$ cat config.mk
export PLATFORM = asap7
export DESIGN_NAME = mult_arbiter
export DESIGN_NICKNAME = d
export VERILOG_FILES = /design/src/rtl/mult_arbiter.sv
export SDC_FILE = /design/constraint.sdc
export NUM_CORES = 1
export LEC_CHECK = 0
export BUFFER_PORTS_ARGS = -buffer_cell BUFx2_ASAP7_75t_R
export CAP_MARGIN = 30
export CORE_ASPECT_RATIO = 1.4
export CORE_MARGIN = 1
export CORE_UTILIZATION = 40
export CORNER = BC
export DETAILED_ROUTE_END_ITERATION = 6
export GPL_ROUTABILITY_DRIVEN = 0
export GPL_TIMING_DRIVEN = 0
export HOLD_SLACK_MARGIN = 6.0
export SKIP_LAST_GASP = 1
export SLEW_MARGIN = 30
export SYNTH_ARGS = -nofsm -noshare
export SYNTH_HDL_FRONTEND = slang
export SYNTH_SLANG_ARGS = --single-unit
$ cat constraint.sdc
# times in ps, capacitances in fF
create_clock -name clock -period 150 [get_ports clock]
set_clock_uncertainty 5 [all_clocks]
set_input_delay 37.5 -clock clock [delete_from_list [all_inputs] [get_ports clock]]
set_output_delay 37.5 -clock clock [all_outputs]
set_load 2 [all_outputs]
$ cat src/rtl/mult_arbiter.sv
// mult_arbiter: two-requester round-robin arbiter and sequencer for a shared
// shift-add multiplier datapath. It grants one requester, pulses load, runs
// n add/shift cycles steered by the multiplier LSB (Q0), then pulses done.
module mult_arbiter #(
    parameter int n = 4
) (
    input  logic       clock,
    input  logic       reset,
    input  logic [1:0] req,
    input  logic       Q0,
    output logic [1:0] gnt,
    output logic       sel,
    output logic       load,
    output logic       add_shift,
    output logic       shift,
    output logic [1:0] done,
    output logic       busy
);

    localparam int CW = $clog2(n + 1);

    typedef enum logic [1:0] {
        IDLE,
        LOAD,
        RUN,
        DONE
    } state_t;

    state_t         r_state;
    logic [CW-1:0]  r_cnt;
    logic [1:0]     r_gnt;
    logic           r_sel;
    logic           r_last;
    logic           r_load;
    logic           r_run;
    logic [1:0]     r_done;
    logic           r_busy;
    logic           w_win;

    // Round-robin winner: a lone request wins outright, a tie goes to the
    // requester that was not served last.
    always_comb begin
        w_win = 1'b0;
        case (req)
            2'b01:   w_win = 1'b0;
            2'b10:   w_win = 1'b1;
            2'b11:   w_win = ~r_last;
            default: w_win = 1'b0;
        endcase
    end

    // Sequencer: state, bit counter, grant and registered control outputs.
    always_ff @(posedge clock or posedge reset) begin
        if (reset) begin
            r_state <= IDLE;
            r_cnt   <= '0;
            r_gnt   <= '0;
            r_sel   <= 1'b0;
            r_last  <= 1'b1;
            r_load  <= 1'b0;
            r_run   <= 1'b0;
            r_done  <= '0;
            r_busy  <= 1'b0;
        end else begin
            case (r_state)
                IDLE: begin
                    if (req != 2'b00) begin
                        r_state <= LOAD;
                        r_gnt   <= {w_win, ~w_win};
                        r_sel   <= w_win;
                        r_load  <= 1'b1;
                        r_busy  <= 1'b1;
                    end
                end
                LOAD: begin
                    r_state <= RUN;
                    r_cnt   <= CW'(n);
                    r_load  <= 1'b0;
                    r_run   <= 1'b1;
                end
                RUN: begin
                    r_cnt <= r_cnt - 1'b1;
                    if (r_cnt == CW'(1)) begin
                        r_state <= DONE;
                        r_run   <= 1'b0;
                        r_done  <= r_gnt;
                    end
                end
                DONE: begin
                    r_state <= IDLE;
                    r_last  <= r_sel;
                    r_gnt   <= '0;
                    r_sel   <= 1'b0;
                    r_done  <= '0;
                    r_busy  <= 1'b0;
                end
                default: r_state <= IDLE;
            endcase
        end
    end

    // Q0 only matters while running; exactly one of add_shift/shift is high.
    assign add_shift = r_run & Q0;
    assign shift     = r_run & ~Q0;
    assign load      = r_load;
    assign done      = r_done;
    assign busy      = r_busy;
    assign gnt       = r_gnt;
    assign sel       = r_sel;

endmodule

# ---- Yosys cells after proc, flatten, opt, wreduce, memory -nomap -nowiden
# Cells that the tools add are included.
dict set report totals {
  ff_bits 14
  latchBits 0
  ram_bits 0
  rom_bits 0
  input_bits 5
  out_inout_bits 9
  mem_count 0
}
dict set report op_classes {
  n_addsub 1
  mul 0
  n_div 0
  n_lt_le_gt_ge 0
  n_eq_ne 8
  n_shift 0
  mux 16
  bitwise 5
  reduce_logical 11
}
# operator n
set op_table {}
lappend op_table {{one-hot mux 1 bit (2 select lines)} 5}
lappend op_table {{AND reduction 2 bit} 5}
lappend op_table {{nonzero test 2 bit} 5}
lappend op_table {{== test 2 bit (second input constant)} 4}
lappend op_table {{two-way mux 2 bit} 4}
lappend op_table {{one-hot mux 2 bit (2 select lines)} 2}
lappend op_table {{one-hot mux 2 bit (4 select lines)} 1}
lappend op_table {{one-hot mux 3 bit (2 select lines)} 1}
lappend op_table {{!= test 2 bit (second input constant)} 2}
lappend op_table {{== test 3 x 1 -> 1 bit (second input constant)} 1}
lappend op_table {{two-way mux 1 bit} 3}
lappend op_table {{inverter 1 bit} 3}
lappend op_table {{subtractor 3 x 1 -> 3 bit (second input constant)} 1}
lappend op_table {{bitwise AND 1 bit} 2}
lappend op_table {{== test 2 x 1 -> 1 bit (second input constant)} 1}
lappend op_table {{logical NOT 2 bit} 1}

# ---- Depth between registers and ports, before layout
# Gate-level depths: netlist (run 1).
dict set report logic_depth {
  ltp_word 5
  depth_mapped 5
}

# ---- Worst setup path before layout (run 1)
# Ideal clock, no wire load.
dict set report synth_path {
  path_kind {reg-to-reg}
  start {register r_state[1]}
  end {register r_cnt[1]}
  setup_ps 14.9
  arrival_ps 117.7
  path_slack_ps 12.4
  stages_incl_launch_ff 5
  n_path_buf 0
  synth_period_minus_slack_ps 137.6
  path_cell_list {DFFASRHQNx1 INVx2 AND3x1 AO21x1 AO32x1}
}
dict set report synth_between {
  elab_chain_len 2
  elab_cells_between_ends 4
  classes_between {eq/ne (2); mux (1); reduce/logical (1)}
}
# element line_no
set synth_rtl {}
lappend synth_rtl {{start: declaration} 29} ;# state_t r_state;
lappend synth_rtl {{start signal: assignment} 55} ;# r_state <= IDLE;
lappend synth_rtl {{start signal: assignment} 68} ;# r_state <= LOAD;
lappend synth_rtl {{start signal: assignment} 76} ;# r_state <= RUN;
lappend synth_rtl {{== test 2 bit or == test 2 x 1 -> 1 bit (tied branches)} 65} ;# case (r_state)
lappend synth_rtl {{one-hot mux 3 bit (2 select lines) or nonzero test 2 bit (tied branches)} --}
lappend synth_rtl {{end signal: assignment} 77} ;# r_cnt <= CW'(n);
lappend synth_rtl {{end signal: assignment} 82} ;# r_cnt <= r_cnt - 1'b1;
lappend synth_rtl {{end: declaration} 30} ;# logic [CW-1:0] r_cnt;
# Several ways; a longest one is shown, not always the timed one.
# A chain may end at the register's enable or synchronous reset.

# ---- Worst setup path in the final report (run 1)
dict set report layout_path {
  start {register r_run}
  end {output add_shift}
}
dict set report layout_between {
  elab_chain_len 1
}
# element line_no
set layout_rtl {}
lappend layout_rtl {{start: declaration} 35} ;# logic r_run;
lappend layout_rtl {{start signal: assignment} 61} ;# r_run <= 1'b0;
lappend layout_rtl {{start signal: assignment} 79} ;# r_run <= 1'b1;
lappend layout_rtl {{start signal: assignment} 85} ;# r_run <= 1'b0;
lappend layout_rtl {{bitwise AND 1 bit} 103} ;# assign add_shift = r_run & Q0;
lappend layout_rtl {{end: declaration} 14} ;# output logic add_shift,
# No other way between the ends.

==> out/qor.csv, run 1 <==
stage,metric,value,unit
pwr,Power Total,855,uW
synth,"area leader, netlist",DFFASRHQNx1,
synth,"flops & latches, synth",13,
floorplanning,Die Area,50.8,um^2
sta,Hold WS,17.0,ps
route,1st-iter DRT viols,4,
floorplanning,Core Region,25.3,um^2
sta,setup ws final,-7.89,ps
synth,synth top area cells,"DFFASRHQNx1, AO21x1, AND3x1",
sta,RSZ-0062 raised after global routing,yes,
clock_tree,Max H-tree Level,1,
sta,Worst-Margin Slew,81.1,ps
setup_path,CP endpoint kind,primary output,
synth,post-synth top area share,47.3,%
pwr,peak supply drop,19.9,mV
floorplanning,row cnt,22,
placed_design,dpl hpwl,144,um
hold_path,worst min path class,input port to asynchronous set/reset pin,
grt,largest net degree at the start of global routing,14,
outcome,status,"finished, violations left",
synth,post-synthesis cell type count,21,
synth,Post-Syn Instances,76,
synth,synthesized area,10.4,um^2
final_layout,fill count,147,
sta,# setup viols final,2,
sta,highest clock rate,6330,MHz
grt,total global-route track usage,4.87,%
synth,Yosys warning total,1,
route,DR WL/cell,1.24,um
route,vias per cell,5.18,
synth,sequential fraction of the synthesis area,47.3,%
final_layout,Reg area,4.93,um^2
sta,"Slew Viols, Final",0,
pwr,PD cells,61500,mW/mm^2
synth,top_reg_cell synth,DFFASRHQNx1,
run,Max-Cap Viols,0,
clock_tree,CTS max path bufs,2,
floorplanning,Ports,14,
clock_tree,Root Buffer,BUFx2,
pwr,leakage power,0.00657,uW
setup_path,crit path max fanout,2,
setup_path,CP Launch Type,flop,
route,antenna-violating nets left,0,
sta,setup_tns,-11.9,ps
synth,asr flop ratio synth,100,%
setup_path,WS Path Type,flop to primary output,
clock_tree,CTS Buf Count,3,
setup_path,crit path DAT,115,ps
setup_path,crit path max-delay cell type,DFFASRHQNx1,
grt,Overflow after GRT,0,
placed_design,Port Buffers,13,
floorplanning,initial core utilization,41.1,%
grt,first-pass GRT wire length,318,um
final_layout,footprint of the multi-input gates,4.37,um^2
floorplanning,Die Y-Extent,8.04,um
outcome,failing checks,setup timing,
clock_tree,"Reg clk slew, reported paths",17,ps
final_layout,fin nets,115,
final_layout,final core occ,54.9,%
route,# DRC,0,
clock_tree,TritonCTS clock tree,built,
setup_path,critical path's largest stage delay,44,ps
clock_tree,CTS sink count,13,
sta,Final Critical Period,158,ps
sta,Slew HR,74.6,%
sta,fin crit share,105,%
setup_path,"critical path, cell by cell",INVx1 > AND2x2 > BUFx3,
final_layout,share of layout cells above drive strength 1,42.2,%
clock_tree,worst skew pair latency,30,ps
sta,Fin. Hold Viols,0,
floorplanning,DIE WIDTH,6.31,um
grt,number of global-route vias before repair,764,
setup_path,Crit path max-delay family,flip-flops,
final_layout,# diodes,0,
route,WL final,189,um
setup_path,Worst Path Required,108,ps
route,routed vias,793,
synth,Avg Inst Size Synth,0.137,um^2
final_layout,area grow syn2layout,33.4,%
setup_path,worst path bufs/invs,2,
route,drt pass-1 iters,2,
## what timing repair did
action / 4_1_cts / 5_1_grt
endpoints found under the setup margin: 3 / 5
setup buffers: 3 / 2
pin swaps: 0 / 1
hold buffers: 0 / 0
cloned: 0 / 0
gates resized for setup: 1 / 4
## flip-flops by register name, indices dropped and copies added (netlist names)
signal   count
load         1
gnt          2
r_last       1
done         2
r_cnt        3
r_run        1
busy         1
r_state      2
## kinds of logic (layout without fill, tap and decap cells)
kind of cell / Yosys count / count (layout) / share of synthesized area (%)
compound gates: 20 / 20 / 20.1
buf+inv: 18 / 39 / 10.3
simple gates: 22 / 22 / 18.7
xor+xnor: 2 / 2 / 3.08
other cells: 1 / 13 / 0.420
flops: 13 / 13 / 47.3
## final timing paths
kind                       slack (ps)    endpoint  cells after the start  startpoint
setup / recovery                   -8   add_shift                      3       r_run
min in group clock                 33      gnt[0]                      3      req[0]
hold reg to reg                    45        busy                      2        busy
max in group asynchronous          84      r_last                      2       reset
hold / removal                     17       r_run                      2       reset
setup reg to reg                    7  r_state[0]                      4    r_cnt[0]
## worst reg2reg max path, delay by kind of cell, from the launching register on
family	cells	stage delay, ps
compound gates	1	14
simple gates	2	38
buf+inv	1	13
flops	1	60
## through the flow
| step | std cells | cell area [um^2] | worst slack [ps] |
|---|---|---|---|
| 2_1_floorplan | 88 | 10.9 | 12.4 |
| 3_3_place_gp | 145 | 13.2 | 4.47 |
| 3_5_place_dp | 145 | 13.2 | 3.77 |
| 4_1_cts | 151 | 13.7 | -6.80 |
| 5_1_grt | 153 | 13.9 | -12.4 |
| 6_report | 153 | 13.9 | -7.89 |
## cells in the final DEF, fill, tap and decap left out
master	instances
NAND2x1	4
OR4x1	1
INVx1	8
XNOR2x2	1
AND3x1	8
INVx2	5
DFFASRHQNx1	13
BUFx2	14
INVx3	1
OR3x1	3
NOR2x1	2
OA22x2	1
BUFx4f	2
AND2x2	3
AO221x2	2
AO21x1	9
AND3x2	1
AO32x1	2
BUFx3	9
XOR2x2	1
TIEHIx1	13
OA21x2	6
## cell usage after synthesis (2+ instances only)
cell	n
BUFx4f	2
OA21x2	6
DFFASRHQNx1	13
INVx1	9
OR3x1	3
AND2x2	3
BUFx2	2
AO32x1	2
AO21x1	9
INVx2	4
AND3x1	8
NOR2x1	2
AO221x2	2
NAND2x1	4
## power breakdown
group	total, uW	internal (uW)	switching [uW]
combinational	501	275	226
sequential	276	226	50.5
clock	77.8	35.5	42.3
total	855	537	318
## routing by layer
layer	wire, um	share of wire [%]	track usage, %	vias to the layer above
M5	10	5.3	2.77	0
M1	-	-	-	304
M4	11	5.8	1.54	14
M6	0	0	0	0
M3	107	57	10.7	41
M7	0	0	0	-
M2	60	32	8.67	434
## final cells by class
class                   instances  area share (%)
well taps                      44            9.22
flip-flops and latches         13            35.4
multi-input cells              44            31.4
tie cells                      13            4.09
repair buffers                 18            10.4
inverters                      14            5.14
clock buffers                   4            2.10
plain buffers                   3            2.20
No activity file was read; power rests on OpenSTA's default activity.
==> inputs of run 2 (changes only) <==
--- a/config.mk
+++ b/config.mk
@@ -5,16 +5,18 @@
 export SDC_FILE = /design/constraint.sdc
 export NUM_CORES = 1
 export LEC_CHECK = 0
+export ABC_AREA = 1
 export BUFFER_PORTS_ARGS = -buffer_cell BUFx2_ASAP7_75t_R
 export CAP_MARGIN = 30
 export CORE_ASPECT_RATIO = 1.4
 export CORE_MARGIN = 1
-export CORE_UTILIZATION = 40
+export CORE_UTILIZATION = 44
 export CORNER = BC
 export DETAILED_ROUTE_END_ITERATION = 6
 export GPL_ROUTABILITY_DRIVEN = 0
 export GPL_TIMING_DRIVEN = 0
 export HOLD_SLACK_MARGIN = 6.0
+export PLACE_DENSITY = 0.66
 export SKIP_LAST_GASP = 1
 export SLEW_MARGIN = 30
 export SYNTH_ARGS = -nofsm -noshare
==> run 2 against run 1 <==
  * The run now ends clean
  * Hold slack barely moved
  * Largest cell class unchanged
  * Synthesized cell count did not move
  * Highest routed layer unchanged
  * Count of clock-buffer cells in the layout did not move
==> out/qor.csv, run 2 <==
stage,metric,value,unit,change
clock_tree,CTS Buf Count,3,,unchanged
pwr,leakage power,0.00709,uW,+7.9%
route,WL final,159,um,-16%
grt,first-pass GRT wire length,263,um,-17%
synth,post-synth top area share,45.6,%,-1.7 points
grt,Overflow after GRT,0,,unchanged
final_layout,most frequent cells in the layout,"INVx1, DFFASRHQNx1, TIEHIx1",,
final_layout,fin nets,118,,+2.6%
placed_design,dpl hpwl,131,um,-9.4%
final_layout,share of layout cells above drive strength 1,35.7,%,-6.5 points
final_layout,Final Cell Area,14.7,um^2,+6.0%
synth,compound-cell area share of the yosys netlist,16.4,%,-3.7 points
setup_path,CP endpoint kind,primary output,,
synth,Avg Inst Size Synth,0.142,um^2,+3.8%
synth,main combinational cell family by area after synthesis,simple AND/OR/NAND/NOR gates,,
clock_tree,"Reg clk slew, reported paths",18,ps,about the same
hold_path,worst min path class,input port to asynchronous set/reset pin,,
clock_tree,CTS max path bufs,2,,unchanged
synth,post-synthesis cell type count,21,,unchanged
setup_path,crit path DAT,107,ps,-8 ps
pwr,peak supply drop,19.7,mV,-1.0%
synth,synthesized area,10.8,um^2,+3.8%
grt,largest net degree at the start of global routing,14,,unchanged
placed_design,Placement Cell Area,13.5,um^2,+2.5%
floorplanning,Die Area,48.7,um^2,-4.1%
synth,XOR/XNOR share of the synthesized area,0,%,-3.1 points
clock_tree,Root Buffer,BUFx2,,
synth,adder-cell share of the synthesized area,0,%,unchanged
synth,simple-gate area share of the yosys netlist,25.3,%,+6.6 points
route,DR WL/cell,1.03,um,-16%
setup_path,Worst Path Required,108,ps,about the same
final_layout,max reg flops,3,,unchanged
setup_path,CP endpoint,shift,,
sta,Slew HR,74.5,%,-0.10 points
route,antenna-violating nets left,0,,unchanged
placed_design,pre-CTS setup slack,0.379,ps,-3.39 ps
synth,synth top area cells,"DFFASRHQNx1, NOR2x1, INVx1",,
route,vias per cell,4.48,,-14%
floorplanning,initial core utilization,45.9,%,+4.7 points
setup_path,CP Launch Type,flop,,
synth,"flops & latches, synth",13,,unchanged
sta,fin crit share,99.9,%,-5.3 points
setup_path,CP startpoint,r_run,,
route,drt pass-1 iters,2,,unchanged
floorplanning,DIE WIDTH,6.19,um,-2.0%
grt,number of global-route vias before repair,664,,-13%
placed_design,Port Buffers,13,,unchanged
sta,# setup viols final,0,,-2
floorplanning,Core Region,23.6,um^2,-7.0%
setup_path,r2r setup slk,10,ps,+3 ps
floorplanning,Ports,14,,unchanged
run,Max-Cap Viols,0,,unchanged
final_layout,# diodes,0,,unchanged
sta,highest clock rate,6670,MHz,+5.3%
sta,Hold WS,17.0,ps,+0.0205 ps
synth,sequential fraction of the synthesis area,45.6,%,-1.7 points
sta,setup ws final,0.110,ps,+8.00 ps
synth,top_reg_cell synth,DFFASRHQNx1,,
route,1st-iter DRT viols,6,,+2
final_layout,Top reg by flops,r_cnt,,
clock_tree,Max H-tree Level,1,,unchanged
final_layout,area grow syn2layout,36.3,%,
pwr,PD cells,58700,mW/mm^2,-4.5%
setup_path,reg2reg end,r_run,,
setup_path,Register-to-Register Path Depth,4,,unchanged
clock_tree,TritonCTS clock tree,built,,
sta,Worst-Margin Slew,81.5,ps,+0.326 ps
setup_path,WS Path Type,flop to primary output,,
outcome,status,"complete, no violations",,
floorplanning,row cnt,21,,-4.5%
grt,total global-route track usage,4.54,%,-0.33 points
sta,RSZ-0062 raised after global routing,yes,,
synth,"count leader, synth",INVx1,,
final_layout,"commonest non-fill, non-tap cell in the layout",INVx1,,
synth,asr flop ratio synth,100,%,unchanged
clock_tree,worst skew pair latency,31,ps,about the same
setup_path,crit path max fanout,3,,+1
clock_tree,CTS sink count,13,,unchanged
synth,Post-Syn Instances,76,,unchanged
synth,Yosys warning total,1,,unchanged
route,# DRC,0,,unchanged
sta,Fin. Hold Viols,0,,unchanged
final_layout,final core occ,62.5,%,+7.6 points
sta,"Slew Viols, Final",0,,unchanged
setup_path,FF-to-FF Start,r_cnt[2],,
synth,most frequent cells after synthesis,"INVx1, DFFASRHQNx1, NOR2x1",,
sta,Final Critical Period,150,ps,-8.00 ps
floorplanning,Die Y-Extent,7.87,um,-2.2%
route,routed vias,690,,-13%
synth,"area leader, netlist",DFFASRHQNx1,,
[run 2: changes by cell type after synthesis, sizes merged, moves of 4 or more]
cell and change:
AND3 -9, NOR2 +8, OA21 -6, OAI21 +6, INV +5, NAND3 +4
[run 2: worst min path at each step]
stage / from / cells past startpoint / end / slack (ps)
2_1_floorplan: gnt[1] / 1 / gnt[1] / 32
3_3_place_gp: gnt[1] / 1 / gnt[1] / 33
3_5_place_dp: gnt[1] / 1 / gnt[1] / 33
4_1_cts: reset / 2 / done[1] / 17
5_1_grt: reset / 2 / done[1] / 18
6_report: reset / 2 / done[1] / 17
[run 2: logic make-up after synthesis]
family	after synthesis
AND/OR/NAND/NOR	23
buffers and inverters	22
AO/OA/AOI/OAI	17
flip-flops	13
other	1
[run 2: routing by layer]
layer  GRT usage, %  wire length, um  vias to the layer above
M6                0                0                        0
M3             9.78               86                       23
M2             7.97               54                      369
M7                0                0                        -
M4             1.38                8                       14
M1                -                -                      284
M5             3.07               10                        0
[run 2: power by group]
part	total, uW	switching, uW	internal (uW)
Combinational	486	262	225
Sequential	264	51.2	212
Clock	116	44.2	71.7
Total	866	357	509
[run 2: timing repair]
| item | in CTS | in global routing |
|---|---|---|
| pin swaps | 2 | 0 |
| setup endpoints to repair | 8 | 6 |
| hold buffers | 0 | 0 |
| gates resized for setup | 3 | 3 |
| setup buffers | 5 | 3 |
[run 2: per-stage QoR]
stage | TNS [ps] | instances | power (uW)
CTS | -1.15 | 151 | 848
global placement | 0 | 143 | 690
global route | -9.13 | 154 | 895
finish | 0 | 154 | 866
floorplan | 0 | 88 | 624
detailed placement | 0 | 143 | 694
[run 2: final cells by class]
cell class | instances | area, um^2
Multi-Input combinational cell | 40 | 4.52
Inverter | 19 | 0.977
Tie cell | 13 | 0.569
Buffer | 2 | 0.292
Clock buffer | 4 | 0.452
Timing Repair Buffer | 21 | 1.78
Fill cell | 148 | 8.84
Tap cell | 42 | 1.22
Sequential cell | 13 | 4.93
[run 2: critical path: stages (launching register included)]
cell and delay, ps:
DFFASRHQNx1 51, NOR2x1 11, BUFx3 15
==> inputs of run 3 (changes only) <==
--- a/config.mk
+++ b/config.mk
@@ -17,6 +17,7 @@
 export GPL_TIMING_DRIVEN = 0
 export HOLD_SLACK_MARGIN = 6.0
 export PLACE_DENSITY = 0.66
+export SETUP_SLACK_MARGIN = 20.0
 export SKIP_LAST_GASP = 1
 export SLEW_MARGIN = 30
 export SYNTH_ARGS = -nofsm -noshare
==> run 3 against run 2 <==
  * The flow now finishes with violations (setup timing)
  * Sequential cell count unchanged
  * Die area unchanged
  * Final cell count up 6.5%
  * Global-route usage up 0.94 points
  * Register-to-register slack better by 3 ps
  * Non-clock buffer count up 10
  * Critical path depth up 1
  * Combinational power up 34%
  * Via count up 9.6%
  * Total power up 18%
  * Fmax down 4.3%
  * Setup slack worse by 6.7 ps
==> out/qor.csv, run 3 (same netlist as run 2, synthesis figures left out) <==
stage,metric,value,unit,change
outcome,status,"finished, violations left",,
outcome,failing checks,setup timing,,
grt,Overflow after GRT,0,,unchanged
final_layout,area grow syn2layout,51.9,%,
placed_design,dpl hpwl,135,um,+3.4%
grt,first-pass GRT wire length,312,um,+19%
sta,"Slew Viols, Final",0,,unchanged
sta,Hold WS,16.4,ps,-0.657 ps
sta,Fin. Hold Viols,0,,unchanged
route,antenna-violating nets left,0,,unchanged
sta,fin crit share,104,%,+4.5 points
clock_tree,CTS max path bufs,2,,unchanged
grt,total global-route track usage,5.48,%,+0.94 points
setup_path,reg2reg end,r_run,,
floorplanning,Die Y-Extent,7.87,um,unchanged
setup_path,r2r setup slk,13,ps,+3 ps
setup_path,CP Launch Type,flop,,
sta,highest clock rate,6390,MHz,-4.3%
floorplanning,row cnt,21,,unchanged
route,WL final,196,um,+23%
setup_path,FF-to-FF Start,r_state[1],,
final_layout,Top reg by flops,r_cnt,,
pwr,PD cells,62000,mW/mm^2,+5.5%
final_layout,"commonest non-fill, non-tap cell in the layout",BUFx3,,
clock_tree,TritonCTS clock tree,built,,
route,drt pass-1 iters,2,,unchanged
setup_path,crit path max fanout,3,,unchanged
clock_tree,Max H-tree Level,1,,unchanged
placed_design,Port Buffers,13,,unchanged
grt,number of global-route vias before repair,752,,+13%
route,DR WL/cell,1.20,um,+16%
clock_tree,worst skew pair latency,31,ps,about the same
sta,# setup viols final,3,,+3
route,routed vias,756,,+9.6%
sta,Slew HR,73.8,%,-0.77 points
grt,largest net degree at the start of global routing,14,,unchanged
clock_tree,CTS sink count,13,,unchanged
final_layout,max reg flops,3,,unchanged
floorplanning,DIE WIDTH,6.19,um,unchanged
setup_path,CP endpoint kind,primary output,,
clock_tree,CTS Buf Count,3,,unchanged
hold_path,worst min path class,input port to asynchronous set/reset pin,,
route,vias per cell,4.61,,+2.9%
setup_path,crit path DAT,114,ps,+7 ps
setup_path,Worst Path Required,108,ps,about the same
floorplanning,Core Region,23.6,um^2,unchanged
floorplanning,Die Area,48.7,um^2,unchanged
sta,RSZ-0062 raised after global routing,yes,,
placed_design,Placement Cell Area,13.6,um^2,+0.43%
setup_path,Register-to-Register Path Depth,6,,+2
run,Max-Cap Viols,0,,unchanged
pwr,leakage power,0.00872,uW,+23%
clock_tree,"Reg clk slew, reported paths",18,ps,about the same
final_layout,fin nets,128,,+8.5%
sta,Worst-Margin Slew,83.9,ps,+2.47 ps
route,# DRC,0,,unchanged
pwr,peak supply drop,22.3,mV,+13%
floorplanning,Ports,14,,unchanged
final_layout,Final Cell Area,16.4,um^2,+11%
final_layout,most frequent cells in the layout,"BUFx3, DFFASRHQNx1, TIEHIx1",,
final_layout,# diodes,0,,unchanged
route,1st-iter DRT viols,2,,-4
setup_path,WS Path Type,flop to primary output,,
clock_tree,Root Buffer,BUFx2,,
floorplanning,initial core utilization,45.9,%,unchanged
sta,Final Critical Period,157,ps,+6.70 ps
sta,setup ws final,-6.59,ps,-6.70 ps
final_layout,share of layout cells above drive strength 1,47.5,%,+12 points
==> run 3: cell types whose count changed in the layout (fill, tap and decap cells not counted), sizes merged <==
cell  delta
BUF     +10
==> run 3: where the power goes <==
group	switching (uW)	total [uW]	internal [uW]	leakage, uW
Combinational	332	650	318	0.00686
Sequential	39.0	251	212	0.00150
Clock	45.2	117	71.7	0.000359
==> run 3: repair_timing <==
| action | CTS | global route |
|---|---|---|
| pin swaps | 2 | 2 |
| setup buffers | 14 | 3 |
| setup endpoints to repair | 22 | 18 |
| gates resized for setup | 15 | 4 |
| hold buffers | 0 | 0 |
==> run 3: how the worst max path moves through the flow <==
stage / startpoint / end / slack [ps] / cells past startpoint
floorplan: r_state[1] / r_cnt[0] / 9 / 5
global placement: r_state[1] / gnt[1] / 3 / 3
detailed placement: r_state[1] / gnt[1] / 2 / 3
CTS: gnt[1] / gnt[1] / -7 / 3
global route: gnt[1] / gnt[1] / -10 / 3
finish: gnt[1] / gnt[1] / -7 / 3
==> run 3: critical path: stages (launching register included) <==
cell         delay [ps]
DFFASRHQNx1          47
INVx2                10
BUFx3                14
BUFx6f               11
==> run 3: metrics by stage <==
stage	worst slack, ps	total power, uW	TNS (ps)	instances	util [%]
6_report	-6.59	1020	-9.19	164	69.7
5_1_grt	-9.99	1050	-18.7	164	69.7
4_1_cts	-6.54	960	-8.95	161	66.7
3_5_place_dp	1.89	701	0	143	57.6
3_3_place_gp	3.04	696	0	143	57.6
2_1_floorplan	8.82	630	0	88	-
==> run 3: layout make-up <==
type / instances / area, um^2
fill: 138 / 7.14
multi-input combinational: 40 / 4.96
sequential: 13 / 4.93
timing repair buffer: 30 / 2.90
tap: 42 / 1.22
inverter: 19 / 1.02
tie: 13 / 0.569
clock buffer: 4 / 0.452
buffer: 3 / 0.379
==> run 3: metal layers <==
layer / track usage, % / routed length, um / vias up
M1: - / - / 303
M2: 9.97 / 58 / 402
M3: 12.3 / 116 / 37
M4: 1.47 / 11 / 14
M5: 2.89 / 9 / 0
M6: 0 / 0 / 0
M7: 0 / 0 / -
